## config.mk

```make
export PLATFORM = asap7
export DESIGN_NAME = mem_access_wb_flat
export DESIGN_NICKNAME = d
export VERILOG_FILES = /design/src/rtl/mem_access_wb_pkg.sv /design/src/rtl/mem_access_wb_if.sv /design/src/rtl/mem_access_wb_load_align.sv /design/src/rtl/mem_access_wb.sv /design/src/flat_wrapper.sv
export SDC_FILE = /design/constraint.sdc
export NUM_CORES = 1
export LEC_CHECK = 0
export ABC_AREA = 1
export BUFFER_PORTS_ARGS = -buffer_cell BUFx2_ASAP7_75t_R
export CAP_MARGIN = 20
export CORE_ASPECT_RATIO = 1.25
export CORE_MARGIN = 1.5
export CORE_UTILIZATION = 50
export CORNER = BC
export CTS_BUF_LIST = BUFx8_ASAP7_75t_R BUFx16f_ASAP7_75t_R
export CTS_CLUSTER_DIAMETER = 10
export DETAILED_ROUTE_END_ITERATION = 8
export PLACE_DENSITY = 0.8
export SLEW_MARGIN = 20
export SYNTH_ARGS = -nofsm -noshare
export SYNTH_HDL_FRONTEND = slang
export SYNTH_SLANG_ARGS = --single-unit
```

## constraint.sdc

```tcl
# times in ps, capacitances in fF
create_clock -name clk -period 280 [get_ports clk]
set_clock_uncertainty 15 [all_clocks]
set_input_delay 42 -clock clk [delete_from_list [all_inputs] [get_ports clk]]
set_output_delay 42 -clock clk [all_outputs]
set_load 2 [all_outputs]
```

## src/rtl/mem_access_wb_pkg.sv

```systemverilog
// Shared types and helpers for the MEM-stage data-memory access block.
// Contents: FSM state enum, memSize encodings, captured-access control
// struct, and lane helpers (alignment test, byte enables, store replication).
package mem_access_wb_pkg;

    typedef enum logic {
        IDLE   = 1'b0,
        ACCESS = 1'b1
    } state_t;

    localparam logic [1:0] SZ_B = 2'b00;
    localparam logic [1:0] SZ_H = 2'b01;
    localparam logic [1:0] SZ_W = 2'b10;

    // Control captured at the start of a bus transfer
    typedef struct packed {
        logic       mem_to_reg;
        logic       reg_write;
        logic       we;
        logic       is_unsigned;
        logic [1:0] size;
    } acc_ctl_t;

    // Byte always aligned, half needs even address, word (and 11) needs 4-byte alignment
    function automatic logic is_aligned(input logic [1:0] size, input logic [1:0] lo);
        logic ok;
        case (size)
            SZ_B:    ok = 1'b1;
            SZ_H:    ok = ~lo[0];
            SZ_W:    ok = (lo == 2'b00);
            default: ok = (lo == 2'b00);
        endcase
        return ok;
    endfunction

    function automatic logic [3:0] lane_be(input logic [1:0] size, input logic [1:0] lo);
        logic [3:0] be;
        case (size)
            SZ_B:    be = 4'b0001 << lo;
            SZ_H:    be = 4'b0011 << lo;
            default: be = 4'b1111;
        endcase
        return be;
    endfunction

    // Replicate store data across all lanes so the bus only needs the byte enables
    function automatic logic [31:0] lane_wdata(input logic [1:0] size, input logic [31:0] d);
        logic [31:0] w;
        case (size)
            SZ_B:    w = {4{d[7:0]}};
            SZ_H:    w = {2{d[15:0]}};
            default: w = d;
        endcase
        return w;
    endfunction

endpackage

```

## src/rtl/mem_access_wb_if.sv

```systemverilog
// Data-memory req/ready bus between the MEM stage (master) and memory (slave).
// Signals: dmem_req/dmem_we/dmem_addr/dmem_be/dmem_wdata (master -> slave),
//          dmem_ready/dmem_rdata (slave -> master).
interface mem_access_wb_if #(
    parameter int unsigned WORD_BITWIDTH = 32
);

    logic                     dmem_req;
    logic                     dmem_we;
    logic [WORD_BITWIDTH-1:0] dmem_addr;
    logic [3:0]               dmem_be;
    logic [WORD_BITWIDTH-1:0] dmem_wdata;
    logic                     dmem_ready;
    logic [WORD_BITWIDTH-1:0] dmem_rdata;

    modport master (
        output dmem_req,
        output dmem_we,
        output dmem_addr,
        output dmem_be,
        output dmem_wdata,
        input  dmem_ready,
        input  dmem_rdata
    );

    modport slave (
        input  dmem_req,
        input  dmem_we,
        input  dmem_addr,
        input  dmem_be,
        input  dmem_wdata,
        output dmem_ready,
        output dmem_rdata
    );

endinterface

```

## src/rtl/mem_access_wb_load_align.sv

```systemverilog
// Combinational load extractor: selects the addressed byte/half of the read
// word and sign- or zero-extends it to a full register value.
// Ports: rdata (read word), addr_lo (address bits [1:0]), size (memSize code),
//        is_unsigned (zero-extend), mem_data (aligned, extended result).
module mem_access_wb_load_align
    import mem_access_wb_pkg::*;
#(
    parameter int unsigned WORD_BITWIDTH = 32
) (
    input  logic [WORD_BITWIDTH-1:0] rdata,
    input  logic [1:0]               addr_lo,
    input  logic [1:0]               size,
    input  logic                     is_unsigned,
    output logic [WORD_BITWIDTH-1:0] mem_data
);

    logic [7:0]  byte_c;
    logic [15:0] half_c;

    always_comb begin
        case (addr_lo)
            2'd0:    byte_c = rdata[7:0];
            2'd1:    byte_c = rdata[15:8];
            2'd2:    byte_c = rdata[23:16];
            default: byte_c = rdata[31:24];
        endcase
        half_c = addr_lo[1] ? rdata[31:16] : rdata[15:0];

        case (size)
            SZ_B:    mem_data = {{(WORD_BITWIDTH-8){~is_unsigned & byte_c[7]}}, byte_c};
            SZ_H:    mem_data = {{(WORD_BITWIDTH-16){~is_unsigned & half_c[15]}}, half_c};
            default: mem_data = rdata;
        endcase
    end

endmodule

```

## src/rtl/mem_access_wb.sv

```systemverilog
// MEM stage: performs loads/stores over the dmem req/ready bus and registers
// the MEM/WB boundary. A two-state FSM absorbs multi-cycle accesses while
// stall holds the upstream pipeline.
// Ports: clk, rst (async active-low); EX/MEM inputs (in_valid, memToReg,
//        regWrite, memRead, memWrite, memSize, memUnsigned, ALUresult,
//        regReadData2, regToWrite); stall (combinational), misalign (pulse);
//        dmem (bus master); wb_* MEM/WB register outputs.
module mem_access_wb
    import mem_access_wb_pkg::*;
#(
    parameter int unsigned WORD_BITWIDTH    = 32,
    parameter int unsigned REG_NUM_BITWIDTH = 5
) (
    input  logic                        clk,
    input  logic                        rst,

    input  logic                        in_valid,
    input  logic                        memToReg,
    input  logic                        regWrite,
    input  logic                        memRead,
    input  logic                        memWrite,
    input  logic [1:0]                  memSize,
    input  logic                        memUnsigned,
    input  logic [WORD_BITWIDTH-1:0]    ALUresult,
    input  logic [WORD_BITWIDTH-1:0]    regReadData2,
    input  logic [REG_NUM_BITWIDTH-1:0] regToWrite,

    output logic                        stall,
    output logic                        misalign,

    mem_access_wb_if.master             dmem,

    output logic                        wb_valid,
    output logic                        wb_memToReg,
    output logic                        wb_regWrite,
    output logic [REG_NUM_BITWIDTH-1:0] wb_regToWrite,
    output logic [WORD_BITWIDTH-1:0]    wb_ALUresult,
    output logic [WORD_BITWIDTH-1:0]    wb_memData
);

    localparam int unsigned W = WORD_BITWIDTH;
    localparam int unsigned R = REG_NUM_BITWIDTH;

    state_t         state_q;
    state_t         state_d;
    acc_ctl_t       ctl_q;
    logic [W-1:0]   addr_q;
    logic [W-1:0]   wdata_q;
    logic [3:0]     be_q;
    logic [R-1:0]   rd_q;

    logic           memop_c;
    logic           aligned_c;
    logic           we_in_c;
    logic           stall_c;
    logic           start_c;
    logic           pass_c;
    logic           drop_c;
    logic           done_c;
    logic           req_c;
    logic [W-1:0]   load_data_c;

    // Decode of the EX/MEM slot; read wins when both read and write are set
    assign memop_c   = in_valid & (memRead | memWrite);
    assign we_in_c   = memWrite & ~memRead;
    assign aligned_c = is_aligned(memSize, ALUresult[1:0]);

    // FSM state register
    always_ff @(posedge clk or negedge rst) begin
        if (!rst) begin
            state_q <= IDLE;
        end else begin
            state_q <= state_d;
        end
    end

    // FSM next state
    always_comb begin
        state_d = state_q;
        case (state_q)
            IDLE:    if (memop_c && aligned_c) state_d = ACCESS;
            ACCESS:  if (dmem.dmem_ready)      state_d = IDLE;
            default: state_d = IDLE;
        endcase
    end

    // FSM outputs: which MEM/WB update happens this cycle and whether to stall
    always_comb begin
        stall_c = 1'b0;
        start_c = 1'b0;
        pass_c  = 1'b0;
        drop_c  = 1'b0;
        done_c  = 1'b0;
        case (state_q)
            IDLE: begin
                if (!memop_c) begin
                    pass_c = 1'b1;
                end else if (!aligned_c) begin
                    drop_c = 1'b1;
                end else begin
                    start_c = 1'b1;
                    stall_c = 1'b1;
                end
            end
            ACCESS: begin
                if (dmem.dmem_ready) begin
                    done_c = 1'b1;
                end else begin
                    stall_c = 1'b1;
                end
            end
            default: ;
        endcase
    end

    // Combinational stall is forced low while reset is asserted
    assign stall = rst & stall_c;

    // Capture of the access; fields stay stable for the whole transfer
    always_ff @(posedge clk or negedge rst) begin
        if (!rst) begin
            ctl_q   <= '0;
            addr_q  <= '0;
            wdata_q <= '0;
            be_q    <= '0;
            rd_q    <= '0;
        end else if (start_c) begin
            ctl_q.mem_to_reg  <= memToReg;
            ctl_q.reg_write   <= regWrite;
            ctl_q.we          <= we_in_c;
            ctl_q.is_unsigned <= memUnsigned;
            ctl_q.size        <= memSize;
            addr_q            <= ALUresult;
            be_q              <= lane_be(memSize, ALUresult[1:0]);
            wdata_q           <= we_in_c ? lane_wdata(memSize, regReadData2) : '0;
            rd_q              <= regToWrite;
        end
    end

    // Bus is quiet outside ACCESS
    assign req_c           = (state_q == ACCESS);
    assign dmem.dmem_req   = req_c;
    assign dmem.dmem_we    = req_c & ctl_q.we;
    assign dmem.dmem_addr  = req_c ? {addr_q[W-1:2], 2'b00} : '0;
    assign dmem.dmem_be    = req_c ? be_q : 4'b0000;
    assign dmem.dmem_wdata = req_c ? wdata_q : '0;

    mem_access_wb_load_align #(
        .WORD_BITWIDTH (W)
    ) u_load_align (
        .rdata       (dmem.dmem_rdata),
        .addr_lo     (addr_q[1:0]),
        .size        (ctl_q.size),
        .is_unsigned (ctl_q.is_unsigned),
        .mem_data    (load_data_c)
    );

    // MEM/WB register and misalign pulse
    always_ff @(posedge clk or negedge rst) begin
        if (!rst) begin
            misalign      <= 1'b0;
            wb_valid      <= 1'b0;
            wb_memToReg   <= 1'b0;
            wb_regWrite   <= 1'b0;
            wb_regToWrite <= '0;
            wb_ALUresult  <= '0;
            wb_memData    <= '0;
        end else begin
            misalign <= drop_c;
            if (pass_c) begin
                wb_valid      <= in_valid;
                wb_regWrite   <= in_valid & regWrite;
                wb_memToReg   <= memToReg;
                wb_regToWrite <= regToWrite;
                wb_ALUresult  <= ALUresult;
                wb_memData    <= '0;
            end else if (drop_c) begin
                // Misaligned access retires without touching the bus or rd
                wb_valid      <= 1'b1;
                wb_regWrite   <= 1'b0;
                wb_memToReg   <= memToReg;
                wb_regToWrite <= regToWrite;
                wb_ALUresult  <= ALUresult;
                wb_memData    <= '0;
            end else if (start_c) begin
                wb_valid <= 1'b0;
            end else if (done_c) begin
                wb_valid      <= 1'b1;
                wb_regWrite   <= ctl_q.reg_write;
                wb_memToReg   <= ctl_q.mem_to_reg;
                wb_regToWrite <= rd_q;
                wb_ALUresult  <= addr_q;
                wb_memData    <= ctl_q.we ? '0 : load_data_c;
            end
        end
    end

endmodule

```

## src/flat_wrapper.sv

```systemverilog
// flat-port wrapper written by rule: the top's interface ports become plain ports
module mem_access_wb_flat import mem_access_wb_pkg::*;
#(
    parameter int unsigned WORD_BITWIDTH    = 32,
    parameter int unsigned REG_NUM_BITWIDTH = 5
)
  (clk, rst, in_valid, memToReg, regWrite, memRead, memWrite, memSize, memUnsigned, ALUresult, regReadData2, regToWrite, stall, misalign, wb_valid, wb_memToReg, wb_regWrite, wb_regToWrite, wb_ALUresult, wb_memData, dmem_dmem_req, dmem_dmem_we, dmem_dmem_addr, dmem_dmem_be, dmem_dmem_wdata, dmem_dmem_ready, dmem_dmem_rdata);
  mem_access_wb_if #(.WORD_BITWIDTH(WORD_BITWIDTH)) dmem_i ();
  input  logic clk;
  input  logic rst;
  input  logic in_valid;
  input  logic memToReg;
  input  logic regWrite;
  input  logic memRead;
  input  logic memWrite;
  input  logic [1:0] memSize;
  input  logic memUnsigned;
  input  logic [WORD_BITWIDTH-1:0] ALUresult;
  input  logic [WORD_BITWIDTH-1:0] regReadData2;
  input  logic [REG_NUM_BITWIDTH-1:0] regToWrite;
  output logic stall;
  output logic misalign;
  output logic wb_valid;
  output logic wb_memToReg;
  output logic wb_regWrite;
  output logic [REG_NUM_BITWIDTH-1:0] wb_regToWrite;
  output logic [WORD_BITWIDTH-1:0] wb_ALUresult;
  output logic [WORD_BITWIDTH-1:0] wb_memData;
  output wire logic [$bits(dmem_i.dmem_req)-1:0] dmem_dmem_req;
  output wire logic [$bits(dmem_i.dmem_we)-1:0] dmem_dmem_we;
  output wire logic [$bits(dmem_i.dmem_addr)-1:0] dmem_dmem_addr;
  output wire logic [$bits(dmem_i.dmem_be)-1:0] dmem_dmem_be;
  output wire logic [$bits(dmem_i.dmem_wdata)-1:0] dmem_dmem_wdata;
  input wire logic [$bits(dmem_i.dmem_ready)-1:0] dmem_dmem_ready;
  input wire logic [$bits(dmem_i.dmem_rdata)-1:0] dmem_dmem_rdata;
  assign dmem_dmem_req = dmem_i.dmem_req;
  assign dmem_dmem_we = dmem_i.dmem_we;
  assign dmem_dmem_addr = dmem_i.dmem_addr;
  assign dmem_dmem_be = dmem_i.dmem_be;
  assign dmem_dmem_wdata = dmem_i.dmem_wdata;
  assign dmem_i.dmem_ready = dmem_dmem_ready;
  assign dmem_i.dmem_rdata = dmem_dmem_rdata;
  mem_access_wb #(.WORD_BITWIDTH(WORD_BITWIDTH), .REG_NUM_BITWIDTH(REG_NUM_BITWIDTH)) u_core (.clk(clk), .rst(rst), .in_valid(in_valid), .memToReg(memToReg), .regWrite(regWrite), .memRead(memRead), .memWrite(memWrite), .memSize(memSize), .memUnsigned(memUnsigned), .ALUresult(ALUresult), .regReadData2(regReadData2), .regToWrite(regToWrite), .stall(stall), .misalign(misalign), .dmem(dmem_i), .wb_valid(wb_valid), .wb_memToReg(wb_memToReg), .wb_regWrite(wb_regWrite), .wb_regToWrite(wb_regToWrite), .wb_ALUresult(wb_ALUresult), .wb_memData(wb_memData));
endmodule
```

## asap7_excerpts/config.mk

```make
# Excerpt of asap7/config.mk
# The design's config.mk overrides what is set with ?=.
export DONT_USE_CELLS          = *x1p*_ASAP7* *xp*_ASAP7*
export DONT_USE_CELLS          += SDF* ICG*
export MIN_ROUTING_LAYER       ?= M2
export MIN_CLK_ROUTING_LAYER   ?= M4
export MAX_ROUTING_LAYER       ?= M7
```

## asap7_excerpts/tech.lef

```lef
# Excerpt of asap7/lef/asap7_tech_1x_201209.lef
LAYER M1
  TYPE ROUTING ;
  DIRECTION VERTICAL ;
  PITCH 0.036 ;
  WIDTH 0.018 ;
END M1
LAYER M2
  TYPE ROUTING ;
  DIRECTION HORIZONTAL ;
  WIDTH 0.018 ;
  PITCH 0.045 0.036 ;
END M2
LAYER M3
  TYPE ROUTING ;
  DIRECTION VERTICAL ;
  PITCH 0.036 ;
  WIDTH 0.018 ;
END M3
LAYER M4
  TYPE ROUTING ;
  DIRECTION HORIZONTAL ;
  PITCH 0.048 ;
  WIDTH 0.024 ;
END M4
LAYER M5
  TYPE ROUTING ;
  DIRECTION VERTICAL ;
  PITCH 0.048 ;
  WIDTH 0.024 ;
END M5
LAYER M6
  TYPE ROUTING ;
  DIRECTION HORIZONTAL ;
  PITCH 0.064 ;
  WIDTH 0.032 ;
END M6
LAYER M7
  TYPE ROUTING ;
  DIRECTION VERTICAL ;
  PITCH 0.064 ;
  WIDTH 0.032 ;
  TYPE ROUTING ;
  DIRECTION VERTICAL ;
END M7
# Excerpt of asap7/lef/asap7sc7p5t_28_R_1x_220121a.lef
SITE asap7sc7p5t
  CLASS CORE ;
  SIZE 0.054 BY 0.270 ;
END asap7sc7p5t
```

## asap7_excerpts/setRC.tcl

```tcl
# Excerpt of asap7/setRC.tcl
# Resistance in kohm and capacitance in fF, per um of wire. Final timing uses extracted values instead.
set_layer_rc -layer M2 -resistance 4.62311E-02 -capacitance 1.84542E-01
set_layer_rc -layer M3 -resistance 3.63251E-02 -capacitance 1.53955E-01
set_layer_rc -layer M4 -resistance 2.03083E-02 -capacitance 1.89434E-01
set_layer_rc -layer M5 -resistance 1.93005E-02 -capacitance 1.71593E-01
set_layer_rc -layer M6 -resistance 1.18619E-02 -capacitance 1.76146E-01
set_layer_rc -layer M7 -resistance 1.25311E-02 -capacitance 1.47030E-01
set_wire_rc -signal -resistance 3.23151E-02 -capacitance 1.73323E-01
set_wire_rc -clock -resistance 5.13971E-02 -capacitance 1.44549E-01
```

## asap7_excerpts/cells.lib

```liberty
/* Excerpt of the cell library that the flow read, with its values unchanged. It holds, for a
   selection of cell families, the type with the most instances after synthesis (run 1). Some cells
   of the worst setup path after synthesis (run 1) are included. Delay tables are given for some
   arcs of that path. Units and nominal conditions, the same in each file, are given once.
   Everything else is left out. */
/* asap7/lib/NLDM/asap7sc7p5t_INVBUF_RVT_FF_nldm_220122.lib.gz */
library (asap7sc7p5t_INVBUF_RVT_FF_nldm_211120) {
  delay_model : table_lookup;
  capacitive_load_unit (1,ff);
  leakage_power_unit : "1pW";
  time_unit : "1ps";
  voltage_unit : "1V";
  input_threshold_pct_fall : 50;
  input_threshold_pct_rise : 50;
  nom_temperature : 0;
  nom_voltage : 0.77;
  output_threshold_pct_fall : 50;
  output_threshold_pct_rise : 50;
  slew_lower_threshold_pct_fall : 10;
  slew_lower_threshold_pct_rise : 10;
  slew_upper_threshold_pct_fall : 90;
  slew_upper_threshold_pct_rise : 90;
  operating_conditions (PVT_0P77V_0C) {
    process : 1;
    temperature : 0;
    voltage : 0.77;
  }
  lu_table_template (delay_template_7x7_x1) {
    variable_1 : input_net_transition;
    variable_2 : total_output_net_capacitance;
  }
  cell (INVx1_ASAP7_75t_R) {
    area : 0.04374;
    leakage_power () {
      value : 32.6162;
    }
    pin (Y) {
      direction : output;
      function : "!A";
    }
    pin (A) {
      direction : input;
      capacitance : 0.683716;
      rise_capacitance : 0.683678;
      fall_capacitance : 0.683716;
    }
  }
  cell (INVx2_ASAP7_75t_R) {
    area : 0.05832;
    pin (Y) {
      direction : output;
      function : "!A";
      timing () {
        related_pin : "A";
        timing_sense : negative_unate;
        timing_type : combinational;
        cell_rise (delay_template_7x7_x1) {
          index_1 ("5, 10, 20, 40, 80, 160, 320");
          index_2 ("1.44, 2.88, 5.76, 11.52, 23.04, 46.08, 92.16");
          values ( \
            "4.89116, 6.83512, 10.7036, 18.2808, 33.4802, 63.7118, 124.294", \
            "6.27745, 8.52927, 12.3304, 19.9639, 35.1223, 65.3697, 125.889", \
            "8.25895, 11.2629, 15.8389, 23.4689, 38.5453, 68.7406, 129.233", \
            "10.978, 14.9511, 21.1601, 30.3434, 45.7047, 75.9444, 136.188", \
            "14.7425, 20.1642, 28.4331, 40.8575, 59.4439, 89.9515, 150.031", \
            "20.3441, 27.3995, 38.5863, 55.3843, 80.322, 117.479, 178.268", \
            "28.7247, 38.2065, 52.6754, 75.2637, 109.333, 159.068, 234.122" \
          );
        }
      }
    }
    pin (A) {
      direction : input;
      capacitance : 1.32045;
      rise_capacitance : 1.31949;
      fall_capacitance : 1.32045;
    }
  }
}
/* asap7/lib/NLDM/asap7sc7p5t_OA_RVT_FF_nldm_211120.lib.gz */
library (asap7sc7p5t_OA_RVT_FF_nldm_211120) {
  cell (OAI21x1_ASAP7_75t_R) {
    area : 0.11664;
    leakage_power () {
      value : 91.5746;
    }
    pin (Y) {
      direction : output;
      function : "(!A1 * !A2) + (!B)";
    }
    pin (A1) {
      direction : input;
      capacitance : 1.23921;
      rise_capacitance : 1.23921;
      fall_capacitance : 1.22492;
    }
    pin (A2) {
      direction : input;
      capacitance : 1.07892;
      rise_capacitance : 1.07761;
      fall_capacitance : 1.07892;
    }
    pin (B) {
      direction : input;
      capacitance : 1.37889;
      rise_capacitance : 1.37827;
      fall_capacitance : 1.37889;
    }
  }
}
/* asap7/lib/NLDM/asap7sc7p5t_SIMPLE_RVT_FF_nldm_211120.lib.gz */
library (asap7sc7p5t_SIMPLE_RVT_FF_nldm_250407) {
  lu_table_template (delay_template_7x7) {
    variable_1 : input_net_transition;
    variable_2 : total_output_net_capacitance;
  }
  cell (AND2x2_ASAP7_75t_R) {
    area : 0.08748;
    pin (Y) {
      direction : output;
      function : "(A * B)";
      timing () {
        related_pin : "A";
        timing_sense : positive_unate;
        timing_type : combinational;
        cell_rise (delay_template_7x7) {
          index_1 ("5, 10, 20, 40, 80, 160, 320");
          index_2 ("1.44, 2.88, 5.76, 11.52, 23.04, 46.08, 92.16");
          values ( \
            "14.6598, 17.17, 21.5001, 29.4075, 44.7369, 75.1888, 135.979", \
            "15.6383, 18.1461, 22.4705, 30.3905, 45.7243, 76.1816, 136.974", \
            "17.3846, 19.9057, 24.2429, 32.1739, 47.51, 77.9639, 138.773", \
            "19.8962, 22.4671, 26.8813, 34.9042, 50.2666, 80.7151, 141.524", \
            "23.2849, 25.939, 30.4172, 38.4643, 53.8928, 84.4278, 145.21", \
            "27.1954, 30.0272, 34.6335, 42.7842, 58.2199, 88.7112, 149.591", \
            "30.6448, 33.8535, 38.8418, 47.1981, 62.8445, 93.355, 154.276" \
          );
        }
      }
    }
    pin (A) {
      direction : input;
      capacitance : 0.565527;
      rise_capacitance : 0.565527;
      fall_capacitance : 0.554236;
    }
    pin (B) {
      direction : input;
      capacitance : 0.577011;
      rise_capacitance : 0.576139;
      fall_capacitance : 0.577011;
    }
  }
  cell (NAND2x1_ASAP7_75t_R) {
    area : 0.08748;
    cell_leakage_power : 73.0228;
    leakage_power () {
      value : 73.0228;
    }
    pin (Y) {
      direction : output;
      function : "(!A) + (!B)";
    }
    pin (A) {
      direction : input;
      capacitance : 1.07898;
      rise_capacitance : 1.07898;
      fall_capacitance : 1.04531;
    }
    pin (B) {
      direction : input;
      capacitance : 1.08055;
      rise_capacitance : 1.07894;
      fall_capacitance : 1.08055;
    }
  }
  cell (NOR2x1_ASAP7_75t_R) {
    area : 0.08748;
    cell_leakage_power : 45.8729;
    leakage_power () {
      value : 45.8729;
    }
    pin (Y) {
      direction : output;
      function : "(!A * !B)";
    }
    pin (A) {
      direction : input;
      capacitance : 1.08944;
      rise_capacitance : 1.05275;
      fall_capacitance : 1.08944;
    }
    pin (B) {
      direction : input;
      capacitance : 1.10419;
      rise_capacitance : 1.10419;
      fall_capacitance : 1.10223;
    }
  }
  cell (NOR2x2_ASAP7_75t_R) {
    area : 0.1458;
    pin (Y) {
      direction : output;
      function : "(!A * !B)";
      timing () {
        related_pin : "B";
        timing_sense : negative_unate;
        timing_type : combinational;
        cell_fall (delay_template_7x7) {
          index_1 ("5, 10, 20, 40, 80, 160, 320");
          index_2 ("1.44, 2.88, 5.76, 11.52, 23.04, 46.08, 92.16");
          values ( \
            "5.86813, 7.70801, 11.1926, 17.9782, 31.4243, 58.2218, 111.784", \
            "7.20706, 9.18673, 12.7118, 19.545, 33.0224, 59.8424, 113.377", \
            "8.93499, 11.553, 15.7468, 22.679, 36.2024, 63.0602, 116.682", \
            "11.2469, 14.6501, 20.1329, 28.7236, 42.6161, 69.531, 123.135", \
            "14.3224, 18.793, 26.023, 37.358, 54.6758, 82.4575, 136.105", \
            "18.4472, 24.3319, 33.7411, 48.7668, 71.5415, 106.529, 162.142", \
            "23.7494, 31.6237, 44.0818, 63.6772, 93.9787, 140.067, 210.148" \
          );
        }
      }
    }
    pin (A) {
      direction : input;
      capacitance : 2.10831;
      rise_capacitance : 2.03878;
      fall_capacitance : 2.10831;
    }
    pin (B) {
      direction : input;
      capacitance : 2.22658;
      rise_capacitance : 2.22658;
      fall_capacitance : 2.22236;
    }
  }
}
/* asap7/lib/NLDM/asap7sc7p5t_SEQ_RVT_FF_nldm_220123.lib */
library (asap7sc7p5t_SEQ_RVT_FF_nldm_220123) {
  cell (DFFASRHQNx1_ASAP7_75t_R) {
    area : 0.37908;
    leakage_power () {
      value : 190.671;
    }
    pin (QN) {
      direction : output;
      function : "IQN";
    }
    pin (CLK) {
      direction : input;
      capacitance : 0.503152;
      rise_capacitance : 0.503152;
      fall_capacitance : 0.502958;
    }
    pin (D) {
      direction : input;
      capacitance : 0.623429;
      rise_capacitance : 0.623429;
      fall_capacitance : 0.620511;
    }
    pin (RESETN) {
      direction : input;
      capacitance : 0.802909;
      rise_capacitance : 0.802909;
      fall_capacitance : 0.800303;
    }
    pin (SETN) {
      direction : input;
      capacitance : 1.16446;
      rise_capacitance : 1.16211;
      fall_capacitance : 1.16446;
    }
    ff (IQN,IQNN) {
      clear : "!SETN";
      clocked_on : "CLK";
      next_state : "!D";
      preset : "!RESETN";
    }
  }
}
```

# Yosys cells after proc, flatten, opt, wreduce, memory -nomap -nowiden

Cells that the tools add are included.

Register bits after elaboration: 153
Bits of input ports: 112
Output and inout port bits: 144

Equal/unequal tests: 5
Shift-type cells: 2
Muxes and demuxes: 49
Bitwise logic cells: 12
Reduce and logical (&&, ||, !) cells: 8

Operators by type and width:

| kind                                            | number |
|---|---|
| two-way mux 32 bit                              | 12 |
| case mux 32 bit (2 select lines)                | 2 |
| two-way mux 1 bit                               | 24 |
| case mux 8 bit (3 select lines)                 | 1 |
| two-way mux 5 bit                               | 4 |
| two-way mux 16 bit                              | 1 |
| logical NOT 2 bit                               | 4 |
| case mux 4 bit (2 select lines)                 | 1 |
| AND 1 bit                                       | 7 |
| == test 2 x 1 -> 1 bit, second input constant   | 3 |
| case mux 1 bit (2 select lines)                 | 3 |
| two-way mux 4 bit                               | 1 |
| NOT 1 bit                                       | 4 |
| nonzero test 4 bit                              | 1 |
| << shifter 1 x 2 -> 4 bit, first input constant | 1 |
| << shifter 2 x 2 -> 4 bit, first input constant | 1 |
| inequality test 3 bit, second input constant    | 1 |
| nonzero test 3 bit                              | 1 |
| == test 2 bit, second input constant            | 1 |
| AND reduction 2 bit                             | 1 |
| logical AND 1 bit                               | 1 |
| OR 1 bit                                        | 1 |

# Longest topological paths before layout

Gate-level depths: netlist (run 1).

Depth in word-level cells: 9
Mapped depth: 10
Depth with buffers taken out: 8

# Modules after synthesis

From an unflattened synthesis (run 1), not the netlist that was laid out.

Cells, all modules: 1080
Area total of the unflattened synthesis: 141.076 um^2

Modules (own cells, without submodules):

| module                   | instances | cells an instance | area an instance (um^2) |
|---|---|---|---|
| mem_access_wb            | 1         | 918               | 124.878 |
| mem_access_wb_load_align | 1         | 162               | 16.198 |

# Worst setup path after synthesis (run 1)

OpenSTA, ideal clock, no wires.

Path kind: input to output
Start: input memSize[1]
End: output stall
Arrival time: 197.9 ps
Required time: 223.0 ps
Slack: 25.1 ps
Stages: 9
Path buffers: 2
Path through: BUFx3 -> INVx2 -> OA21x2 -> NOR2x1 -> NOR2x2 -> NOR2x2 -> INVx3 -> BUFx3 -> AND2x2

Cells in the longest elaborated chain, start to end: 6
Elaborated cells between the ends (all ways): 7
Those cells by class: eq/ne: 1; mux: 4; bitwise: 1; reduce/logical: 1

Ends and longest elaborated chain:

| what                                                        | line                    | source |
|---|---|---|
| start, declared                                             | flat_wrapper.sv:16      | `input logic [1:0] memSize;` |
| == test 2 x 1 -> 1 bit or logical NOT 2 bit (tied branches) | mem_access_wb_pkg.sv:27 | `case (size)` |
| case mux 1 bit (2 select lines) (*)                         | mem_access_wb_pkg.sv:27 |  |
| two-way mux 1 bit (*)                                       | mem_access_wb.sv:98     | `end else if (!aligned_c) begin` |
| two-way mux 1 bit (*)                                       | mem_access_wb.sv:96     | `if (!memop_c) begin` |
| case mux 1 bit (2 select lines) (*)                         | mem_access_wb.sv:94     | `case (state_q)` |
| net u_core.stall_c                                          | mem_access_wb.sv:55     | `logic stall_c;` |
| AND 1 bit (*)                                               | mem_access_wb.sv:117    | `assign stall = rst & stall_c;` |
| end, declared                                               | flat_wrapper.sv:21      | `output logic stall;` |

The timed path passes the listed nets; every way through them passes the cells marked *.

# Worst setup path after layout (run 1)

Start: register u_core.state_q (netlist: u_core.dmem.dmem_req)
End: output dmem_dmem_wdata[24]

Cells in the longest elaborated chain, start to end: 1

Ends and longest elaborated chain:

| what                   | line                 | source |
|---|---|---|
| start, declared        | mem_access_wb.sv:44  | `state_t state_q;` |
| start signal, assigned | mem_access_wb.sv:73  | `state_q <= state_d;` |
| two-way mux 32 bit     | mem_access_wb.sv:146 | `assign dmem.dmem_wdata = req_c ? wdata_q : '0;` |
| end, declared          | flat_wrapper.sv:33   | `output wire logic [$bits(dmem_i.dmem_wdata)-1:0] dmem_dmem_wdata;` |

No other way between the ends.

# Cells and area after synthesis (run 1), for the excerpt's cell types

Cells by type:

| cell                          | number | area of all instances (um^2) |
|---|---|---|
| DFFASRHQNx1                   | 153    | 57.999 |
| NOR2x1                        | 138    | 12.072 |
| INVx1                         | 121    | 5.293 |
| NAND2x1                       | 117    | 10.235 |
| OAI21x1                       | 114    | 13.297 |
| AND2x2                        | 59     | 5.161 |
| NOR2x2                        | 2      | 0.292 |
| INVx2                         | 1      | 0.058 |
| types not in the excerpt (14) | 225    | 22.803 |
| all cells                     | 930    | 127.210 |

# Cell delays on the worst setup path before layout (run 1)

OpenSTA, ideal clock, no wires.

Path kind: input to output
Input arrival: 42.0 ps

Arcs:

| cell   | arc    | transitions  | input transition (ps) | fanout | load (fF) | arc delay (ps) |
|---|---|---|---|---|---|---|
| BUFx3  | A -> Y | fall -> fall | 0.0                   | 8      | 8.23      | 16.9 |
| INVx2  | A -> Y | fall -> rise | 16.7                  | 6      | 5.60      | 14.4 |
| OA21x2 | B -> Y | rise -> rise | 19.8                  | 2      | 1.79      | 19.5 |
| NOR2x1 | B -> Y | rise -> fall | 9.9                   | 2      | 3.30      | 13.5 |
| NOR2x2 | B -> Y | fall -> rise | 21.3                  | 9      | 7.34      | 18.9 |
| NOR2x2 | B -> Y | rise -> fall | 27.2                  | 7      | 5.80      | 17.4 |
| INVx3  | A -> Y | fall -> rise | 20.8                  | 8      | 5.82      | 13.3 |
| BUFx3  | A -> Y | rise -> rise | 16.5                  | 10     | 9.82      | 23.2 |
| AND2x2 | A -> Y | rise -> rise | 22.7                  | 1      | 2.00      | 18.7 |

Arrival time: 197.9 ps
Required time: 223.0 ps
Slack: 25.1 ps

==> results of run 1 <==
[what timing repair did]
item | 4_1_cts | 5_1_grt
endpoints found under the hold margin | 180 | 0
setup buffers | 1 | 0
pin swaps | 0 | 2
endpoints found under the setup margin | 2 | 4
gates resized for setup | 4 | 2
hold buffers | 162 | 0
[synthesized netlist by cell type (all sizes together)]
cell         n  share of area (%)
AO21        63                4.3
AOI21       20                1.8
BUF         61                3.6
OA21        14                1.1
TIELO        1              0.034
AO22         7               0.72
TIEHI        1              0.034
INV        123                4.3
OAI22       45                5.2
AND4         1              0.080
OR2          1              0.069
NOR2       140                9.7
AND2        59                4.1
NAND2      117                8.0
OAI21      114                 10
DFFASRHQN  153                 46
AND3         2               0.14
OA211        8               0.73
[worst max-delay path, cell delays in order (launching register included)]
cell	delay, ps
DFFASRHQNx1	50
BUFx3	21
BUFx5	35
NOR2x1	20
BUFx2	20
[through the flow]
stage	instance area (sq um)	setup WS [ps]	total power, uW
6_report	173	5.55	3140
3_5_place_dp	154	21.1	2130
5_1_grt	173	0.637	3240
2_1_floorplan	134	25.1	1840
3_3_place_gp	154	23.7	2120
4_1_cts	173	3.09	3150
[kinds of logic (layout without fill, tap and decap cells)]
family,after synthesis,in the layout,synth area share [%]
simple gates,320,320,22.1
compound gates,271,271,24.4
buf+inv,184,595,7.87
flops,153,153,45.6
other cells,2,155,0.0688
[cell usage in the layout, fill, tap and decap left out, types with 16 or more instances in the layout]
master and n:
DFFASRHQNx1 153, BUFx2 414, NOR2x1 138, BUFx16f 16, INVx1 125, AND2x2 59
OAI21x1 114, AO21x1 63, TIEHIx1 153, AOI21x1 20, NAND2x1 116, OAI22x1 45
BUFx3 17
[how the worst min path moves through the flow]
stage | from | end | slack, ps | cells after the start
2_1_floorplan | rst | u_core.addr_q[0] | 10 | 0
3_3_place_gp | u_core.be_q[0] | u_core.be_q[0] | 23 | 1
3_5_place_dp | u_core.be_q[0] | u_core.be_q[0] | 23 | 1
4_1_cts | regReadData2[16] | u_core.wdata_q[16] | 0.4 | 5
5_1_grt | regReadData2[16] | u_core.wdata_q[16] | 2 | 5
6_report | regReadData2[19] | u_core.wdata_q[19] | 4 | 5
[registers in the layout, summed over array words and instances, names as in the netlist]
name,flops
u_core.addr_q,32
u_core.wb_ALUresult,32
u_core.wb_memData,32
u_core.wdata_q,32
u_core.ctl_q,6
u_core.rd_q,5
u_core.wb_regToWrite,5
u_core.be_q,4
u_core.dmem.dmem_req,1
u_core.misalign,1
u_core.wb_memToReg,1
u_core.wb_regWrite,1
u_core.wb_valid,1
[power by group through the flow]
stage | Sequential (uW) | Combinational (uW) | Clock [uW]
4_1_cts | 1010 | 1170 | 970
5_1_grt | 1020 | 1220 | 994
3_3_place_gp | 1020 | 1090 | 0
2_1_floorplan | 1000 | 845 | 0
6_report | 1010 | 1170 | 961
3_5_place_dp | 1020 | 1100 | 0
[layer usage]
metal  routed length (um)  share of wire, %  vias up
M4                    409                12      155
M1                      -                 -     3897
M2                   1060                32     5706
M6                      0                 0        0
M3                   1710                51      827
M7                      0                 0        -
M5                    157               4.7        0
[layout make-up]
class / instances / area [sq um]
Fill cell: 1214 / 76.4
Multi-Input combinational cell: 591 / 59.2
Sequential cell: 153 / 58.0
Timing Repair Buffer: 440 / 33.0
Tie cell: 155 / 6.78
Clock buffer: 18 / 5.48
Inverter: 123 / 5.45
Tap cell: 130 / 3.79
Clock inverter: 14 / 1.22
==> out/results.ini, run 1 <==
[critical_path]
cp-start-kind=flip-flop
reg2reg_depth=6
crit_path_max_fanout=34
reg2reg_to=u_core.wb_ALUresult[3]
critPathKind=reg -> out
endpoint=dmem_dmem_wdata[24]
end_kind=output pin
rr_startpoint=u_core.dmem.dmem_req
cp-startpoint=u_core.dmem.dmem_req
arrival_ps=217
rrSetupSlack_ps=21
crit_required_ps=223

[global_routing]
grt-busiest-layer=M3
grt_pass1_vias=9869
use_m3_pct=23.4
grt.total_usage_pct=11.2
use_m2_pct=23.4
grt.overflow.total=0
gr-usage-m4_pct=4.08
grt_max_degree=119
grt_first_pass_wirelength_um=5210

[cts]
h-tree-depth=4
clk_path_buf_depth=2
clk_pin_slew_ps=11
tritoncts=built
root_buffer=BUFx8
clock_sinks=153
clk_latency_ps=61
cts-buffers-inserted=17

[timing]
hold_viol=0
finalCriticalPeriod_ps=274
hold_slack_ps=3.63
finalSetupViolCount=0
worst_pin_slew_ps=162
relSlewSlack_pct=49.3
report.final.slew_viol_count=0
fin_setup_tns_ps=0
fmax_ghz=3.64
rsz0062_at_grt=false
period_share_pct=98.0

[yosys]
ys_seq_elements=153
yosysSeqAreaShare_pct=45.6
syn-cell-area_sq_um=127
synth_cell_types=22
ys_warn_count=1
syn_inst=930
avgSynthCellArea_sq_um=0.137

[finish]
utilization_pct=69.3
finalNetCount=1593
syn2layout_area_growth_pct=35.9
instances_no_fill=1624
antenna_cells=0
drive_gt1_share_pct=37.1

[routing]
ant_nets=0
drc=0
drt_pass1_iterations=4
wire_per_inst_um=2.06
via_per_inst=6.52
wirelength_um=3340
vias=10600
drt_iter0_drc=222

[power]
p_leak_uw=0.0821
internal_power_uw=1970
sequentialPowerShare_pct=32.2
power_density_nw_per_um2=18200
switchingPower_uw=1180
power_frac_comb_pct=37.2
clockPowerShare_pct=30.6
p_sw_share_pct=37.4
peakVddDrop_v=0.00750

[floorplan]
dieArea_sq_um=360
ioPinCount=256
die_w_um=17.3
start_util_pct=51.0
core_area_sq_um=249
rows=65
die_h_um=20.8

[job]
maxCapViolCount=0

[placement]
dp.cells=1429
io_buffers=253
routabilityCongestion=0.597
dp_hpwl_um=2340

[run_status]
status=finished, final reports clean

[worst_hold_path]
holdCritPathClass=in -> reg

No activity file was read; power rests on OpenSTA's default activity.
==> run 2: changes to the inputs <==
--- a/config.mk
+++ b/config.mk
@@ -16,6 +16,7 @@
 export CTS_CLUSTER_DIAMETER = 10
 export DETAILED_ROUTE_END_ITERATION = 8
 export PLACE_DENSITY = 0.8
+export REMOVE_ABC_BUFFERS = 1
 export SLEW_MARGIN = 20
 export SYNTH_ARGS = -nofsm -noshare
 export SYNTH_HDL_FRONTEND = slang
==> run 2 against run 1 <==
Combinational power barely moved. Sequential power barely moved. Global-route usage rose by 0.070 points. Core utilization rose by 0.19 points. Worst hold slack got worse by 1.1 ps.
==> out/results.ini, run 2 (same netlist as run 1, synthesis figures left out) <==
[critical_path]
cp-start-kind=flip-flop  ; unchanged
end_kind=output pin  ; unchanged
crit_required_ps=223  ; about the same
critPathKind=reg -> out  ; unchanged
rrSetupSlack_ps=37  ; was 21 ps
arrival_ps=218  ; was 217 ps
reg2reg_depth=5  ; was 6
crit_path_max_fanout=64  ; was 34

[power]
peakVddDrop_v=0.00733  ; was 0.00750 V
power_density_nw_per_um2=18300  ; was 18200 nW/um^2
p_leak_uw=0.0826  ; was 0.0821 uW

[finish]
antenna_cells=0  ; unchanged
drive_gt1_share_pct=37.7  ; was 37.1%
finalNetCount=1600  ; was 1593
finalInstanceArea_sq_um=173  ; about the same
final_cell_mix=BUFx2 (422), DFFASRHQNx1 (153), TIEHIx1 (153)  ; was BUFx2 (414), DFFASRHQNx1 (153), TIEHIx1 (153)
instances_no_fill=1630  ; was 1624
n_fill_cell=1247  ; was 1214
mostFrequentLayoutCell=BUFx2  ; unchanged
syn2layout_area_growth_pct=36.2  ; was 35.9%

[cts]
clk_pin_slew_ps=10  ; was 11 ps
clk_path_buf_depth=2  ; unchanged
root_buffer=BUFx8  ; unchanged
cts-buffers-inserted=17  ; unchanged
clk_latency_ps=60  ; was 61 ps
clock_sinks=153  ; unchanged
tritoncts=built  ; unchanged
h-tree-depth=4  ; unchanged

[timing]
period_share_pct=98.4  ; was 98.0%
finalCriticalPeriod_ps=275  ; was 274 ps
relSlewSlack_pct=44.7  ; was 49.3%
hold_viol=0  ; unchanged
report.final.slew_viol_count=0  ; unchanged
fmax_ghz=3.63  ; was 3.64 GHz
worst_pin_slew_ps=177  ; was 162 ps
finalSetupViolCount=0  ; unchanged
rsz0062_at_grt=true  ; was false

[floorplan]
ioPinCount=256  ; unchanged
rows=65  ; unchanged
core_area_sq_um=249  ; unchanged
die_h_um=20.8  ; unchanged
dieArea_sq_um=360  ; unchanged
die_w_um=17.3  ; unchanged
start_util_pct=51.0  ; unchanged

[routing]
via_per_inst=6.45  ; was 6.52
vias=10500  ; was 10600
m2_length_um=1050  ; was 1060 um
ant_nets=0  ; unchanged
drt_pass1_iterations=3  ; was 4
drt_iter0_drc=159  ; was 222
drc=0  ; unchanged
wl_m4_um=404  ; was 409 um
routed-wl-m3_um=1720  ; was 1710 um
wirelength_um=3320  ; was 3340 um
wire_per_inst_um=2.04  ; was 2.06 um

[placement]
dp.cells=1429  ; unchanged
io_buffers=253  ; unchanged
routabilityCongestion=0.595  ; was 0.597
dp_hpwl_um=2310  ; was 2340 um
dpl_cell_area_sq_um=154  ; about the same

[global_routing]
grt.total_usage_pct=11.2  ; about the same
grt_pass1_vias=9934  ; was 9869
grt.overflow.total=0  ; unchanged
grt_max_degree=77  ; was 119
grt_first_pass_wirelength_um=5240  ; was 5210 um

[worst_hold_path]
min_path_cells=4  ; was 5
holdCritPathClass=in -> reg  ; unchanged

[job]
maxCapViolCount=0  ; unchanged

[run_status]
status=finished, final reports clean  ; unchanged

[run 2: cell type report]
class	instances	area, sq um	share of cell area (%)
Sequential cell	153	58.0	33.5
Tie cell	155	6.78	3.91
Clock buffer	19	5.66	3.26
Tap cell	130	3.79	2.19
Multi-Input combinational cell	591	59.2	34.1
Inverter	123	5.42	3.13
Timing Repair Buffer	447	33.4	19.3
Clock inverter	12	1.11	0.639
[run 2: power by group]
part,internal (uW),switching (uW),total [uW]
logic,491,664,1160
clock network,606,397,1000
registers,886,132,1020
[run 2: final timing paths]
check / startpoint / to
min reg2reg: u_core.be_q[0] / u_core.be_q[0]
max in group asynchronous: rst / u_core.wb_memData[11]
min: ALUresult[0] / u_core.wb_ALUresult[0]
min in group asynchronous: rst / u_core.addr_q[28]
max: u_core.dmem.dmem_req / dmem_dmem_wdata[27]
max reg2reg: u_core.dmem.dmem_req / u_core.addr_q[27]
[run 2: timing repair]
| item | CTS | global route |
|---|---|---|
| setup endpoints to repair | 0 | 50 |
| hold buffers | 170 | 0 |
| setup buffers | 0 | 0 |
| endpoints found under the hold margin | 160 | 0 |
| gates resized for setup | 0 | 2 |
[run 2: critical path, cell delays in order, from the launching register on]
cell and delay, ps:
DFFASRHQNx1 48, BUFx8 39, NOR2x1 22, BUFx2 21
[run 2: metal layers]
layer	vias up	share of wire, %	track usage (%)
M7	-	0	0
M6	0	0	0
M5	0	4.4	3.40
M4	166	12	3.82
M3	808	52	23.8
M2	5637	31	23.6
M1	3910	-	-
[run 2: per-stage QoR]
step	utilization (%)	power, uW	hold WS, ps	TNS [ps]	setup WS [ps]
2_1_floorplan	-	1860	10.1	-73885	-599
3_3_place_gp	61.8	2110	23.0	0	32.0
3_5_place_dp	61.8	2120	23.2	0	29.4
4_1_cts	69.5	3180	0.0642	0	5.76
5_1_grt	69.5	3270	0.792	-12.6	-3.58
6_report	69.5	3180	2.54	0	4.51
==> run 3: changes to the inputs <==
--- a/config.mk
+++ b/config.mk
@@ -15,7 +15,7 @@
 export CTS_BUF_LIST = BUFx8_ASAP7_75t_R BUFx16f_ASAP7_75t_R
 export CTS_CLUSTER_DIAMETER = 10
 export DETAILED_ROUTE_END_ITERATION = 8
-export PLACE_DENSITY = 0.8
+export PLACE_DENSITY_LB_ADDON = 0.12
 export REMOVE_ABC_BUFFERS = 1
 export SLEW_MARGIN = 20
 export SYNTH_ARGS = -nofsm -noshare
==> run 3 against run 2 <==
The run now ends with negative setup slack unresolved. Clock-buffer cell count rose by 1. Die area did not move. Register-to-register slack barely moved. Non-clock buffer count rose by 1. Largest cell class unchanged. Combinational power barely moved. Flip-flop and latch count did not move. Critical path depth rose by 1. Worst hold slack got worse by 0.49 ps. Sequential power barely moved.
==> out/results.ini, run 3 (same netlist as run 1, synthesis figures left out) <==
[run_status]
status=complete, but fails checks  ; was finished, final reports clean
violations=negative setup slack

[floorplan]
rows=65  ; unchanged
die_h_um=20.8  ; unchanged
die_w_um=17.3  ; unchanged
dieArea_sq_um=360  ; unchanged
core_area_sq_um=249  ; unchanged
start_util_pct=51.0  ; unchanged
ioPinCount=256  ; unchanged

[power]
internal_power_uw=2010  ; was 1980 uW
peakVddDrop_v=0.00696  ; was 0.00733 V
p_sw_share_pct=37.5  ; was 37.6%
sequentialPowerShare_pct=31.9  ; was 32.0%
switchingPower_uw=1210  ; was 1190 uW
p_leak_uw=0.0847  ; was 0.0826 uW
power_density_nw_per_um2=18300  ; about the same
clockPowerShare_pct=31.7  ; was 31.6%
power_frac_comb_pct=36.4  ; about the same

[routing]
drc=0  ; unchanged
m2_length_um=1060  ; was 1050 um
wire_per_inst_um=1.97  ; was 2.04 um
routed-wl-m3_um=1640  ; was 1720 um
via_per_inst=6.40  ; was 6.45
drt_pass1_iterations=3  ; unchanged
wirelength_um=3220  ; was 3320 um
wl_m4_um=367  ; was 404 um
ant_nets=0  ; unchanged
drt_iter0_drc=152  ; was 159
vias=10500  ; about the same

[cts]
cts-buffers-inserted=17  ; unchanged
h-tree-depth=4  ; unchanged
tritoncts=built  ; unchanged
clock_sinks=153  ; unchanged
root_buffer=BUFx8  ; unchanged
clk_latency_ps=60  ; about the same
clk_pin_slew_ps=10  ; about the same
clk_path_buf_depth=2  ; unchanged

[critical_path]
arrival_ps=223  ; was 218 ps
end_kind=output pin  ; unchanged
critPathKind=reg -> out  ; unchanged
cp-start-kind=flip-flop  ; unchanged
critPathMaxStageDelay_ps=42  ; was 48 ps
slowest_stage=DFFASRHQNx1  ; unchanged
crit_required_ps=223  ; about the same
crit_buf_inv=3  ; was 2
crit_family=buffers and inverters  ; unchanged
crit_path_max_fanout=24  ; was 64
crit_chain=BUFx3, BUFx16f, NOR2x2, BUFx2  ; was BUFx8, NOR2x1, BUFx2

[job]
maxCapViolCount=0  ; unchanged

[worst_hold_path]
holdCritPathClass=in -> reg  ; unchanged

[placement]
dp_hpwl_um=2230  ; was 2310 um
dp_slack_ps=29.2  ; was 29.4 ps
dpl_cell_area_sq_um=154  ; unchanged
io_buffers=253  ; unchanged
routabilityCongestion=0.596  ; was 0.595
dp.cells=1429  ; unchanged

[timing]
period_share_pct=100  ; was 98.4%
finalCriticalPeriod_ps=280  ; was 275 ps
fin_ws_ps=-0.449  ; was 4.51 ps
rsz0062_at_grt=true  ; unchanged
fmax_ghz=3.57  ; was 3.63 GHz
hold_viol=0  ; unchanged
worst_pin_slew_ps=215  ; was 177 ps
finalSetupViolCount=1  ; was 0
report.final.slew_viol_count=0  ; unchanged
relSlewSlack_pct=32.9  ; was 44.7%

[finish]
mostFrequentLayoutCell=BUFx2  ; unchanged
multi_input_area_sq_um=60.7  ; was 59.2 sq um
finalInstanceArea_sq_um=176  ; was 173 sq um
finalNetCount=1601  ; was 1600
final_cell_mix=BUFx2 (400), DFFASRHQNx1 (153), TIEHIx1 (153)  ; was BUFx2 (422), DFFASRHQNx1 (153), TIEHIx1 (153)
regArea_sq_um=58.0  ; unchanged
n_fill_cell=1295  ; was 1247
drive_gt1_share_pct=39.5  ; was 37.7%
instances_no_fill=1632  ; was 1630
syn2layout_area_growth_pct=38.4  ; was 36.2%
antenna_cells=0  ; unchanged

[global_routing]
grt_pass1_vias=9801  ; was 9934
grt_max_degree=94  ; was 77
grt.overflow.total=0  ; unchanged
grt.total_usage_pct=10.8  ; was 11.2%
grt_first_pass_wirelength_um=5040  ; was 5240 um

==> run 3: cell types whose count changed in the layout (fill, tap and decap cells not counted), moves of 22 or more <==
| cell | previous run | this run |
|---|---|---|
| BUFx3 | 18 | 40 |
| NOR2x1 | 137 | 111 |
| NOR2x2 | 3 | 29 |
| BUFx2 | 422 | 400 |
==> run 3: what timing repair did <==
item | in CTS | in global routing
setup endpoints to repair | 20 | 36
hold endpoints to repair | 174 | 4
cloned | 0 | 1
setup buffers | 3 | 3
gates resized for setup | 0 | 47
hold buffers | 161 | 3
pin swaps | 0 | 25
==> run 3: path summary, 6_finish.rpt <==
check | from | endpoint | slack, ps | cells after the start
min in group asynchronous | rst | u_core.addr_q[22] | 7 | 4
min | dmem_dmem_rdata[7] | u_core.wb_memData[7] | 2 | 4
max | u_core.dmem.dmem_req | dmem_dmem_wdata[13] | -0.4 | 4
max reg2reg | u_core.dmem.dmem_req | u_core.wb_ALUresult[19] | 36 | 8
min reg2reg | u_core.wb_memData[7] | u_core.wb_memData[7] | 23 | 1
max in group asynchronous | rst | u_core.wb_memData[12] | 164 | 4
==> run 3: cell type report <==
class,count,area share (%)
Tie cell,155,3.85
Inverter,123,3.08
Clock inverter,12,0.853
Sequential cell,153,32.9
Clock buffer,20,3.31
Tap cell,130,2.15
Timing Repair Buffer,448,19.3
Multi-Input combinational cell,591,34.5
==> run 3: worst register-to-register path, stage delays in order (launching register included) <==
cell,delay (ps)
DFFASRHQNx1,42
BUFx3,17
NAND2x1,19
NOR2x2,20
NOR2x2,14
INVx3,8
BUFx6f,20
NAND2x1,69
OAI21x1,12
==> run 3: stage by stage <==
stage	util [%]	power [uW]	TNS [ps]	hold slack [ps]
after floorplan	-	1860	-73885	10.1
after global placement	61.8	2110	0	22.8
after detailed placement	61.8	2120	0	23.1
after CTS	69.6	3190	0	0.124
after global routing	70.6	3320	-1.47	0.113
final	70.6	3220	-0.449	2.06
==> run 3: power groups by stage <==
stage	clock (uW)	combinational [uW]	sequential [uW]
after floorplan	0	813	1050
after global placement	0	1080	1030
after detailed placement	0	1090	1030
after CTS	1030	1150	1020
after global routing	1060	1220	1040
final	1020	1170	1030
==> run 3: routing by layer <==
metal	up-vias	share of wire, %	GRT usage [%]
M1	3913	-	-
M2	5674	33	22.8
M3	702	51	22.3
M4	162	11	4.24
M5	0	4.7	3.25
M6	0	0	0
M7	-	0	0
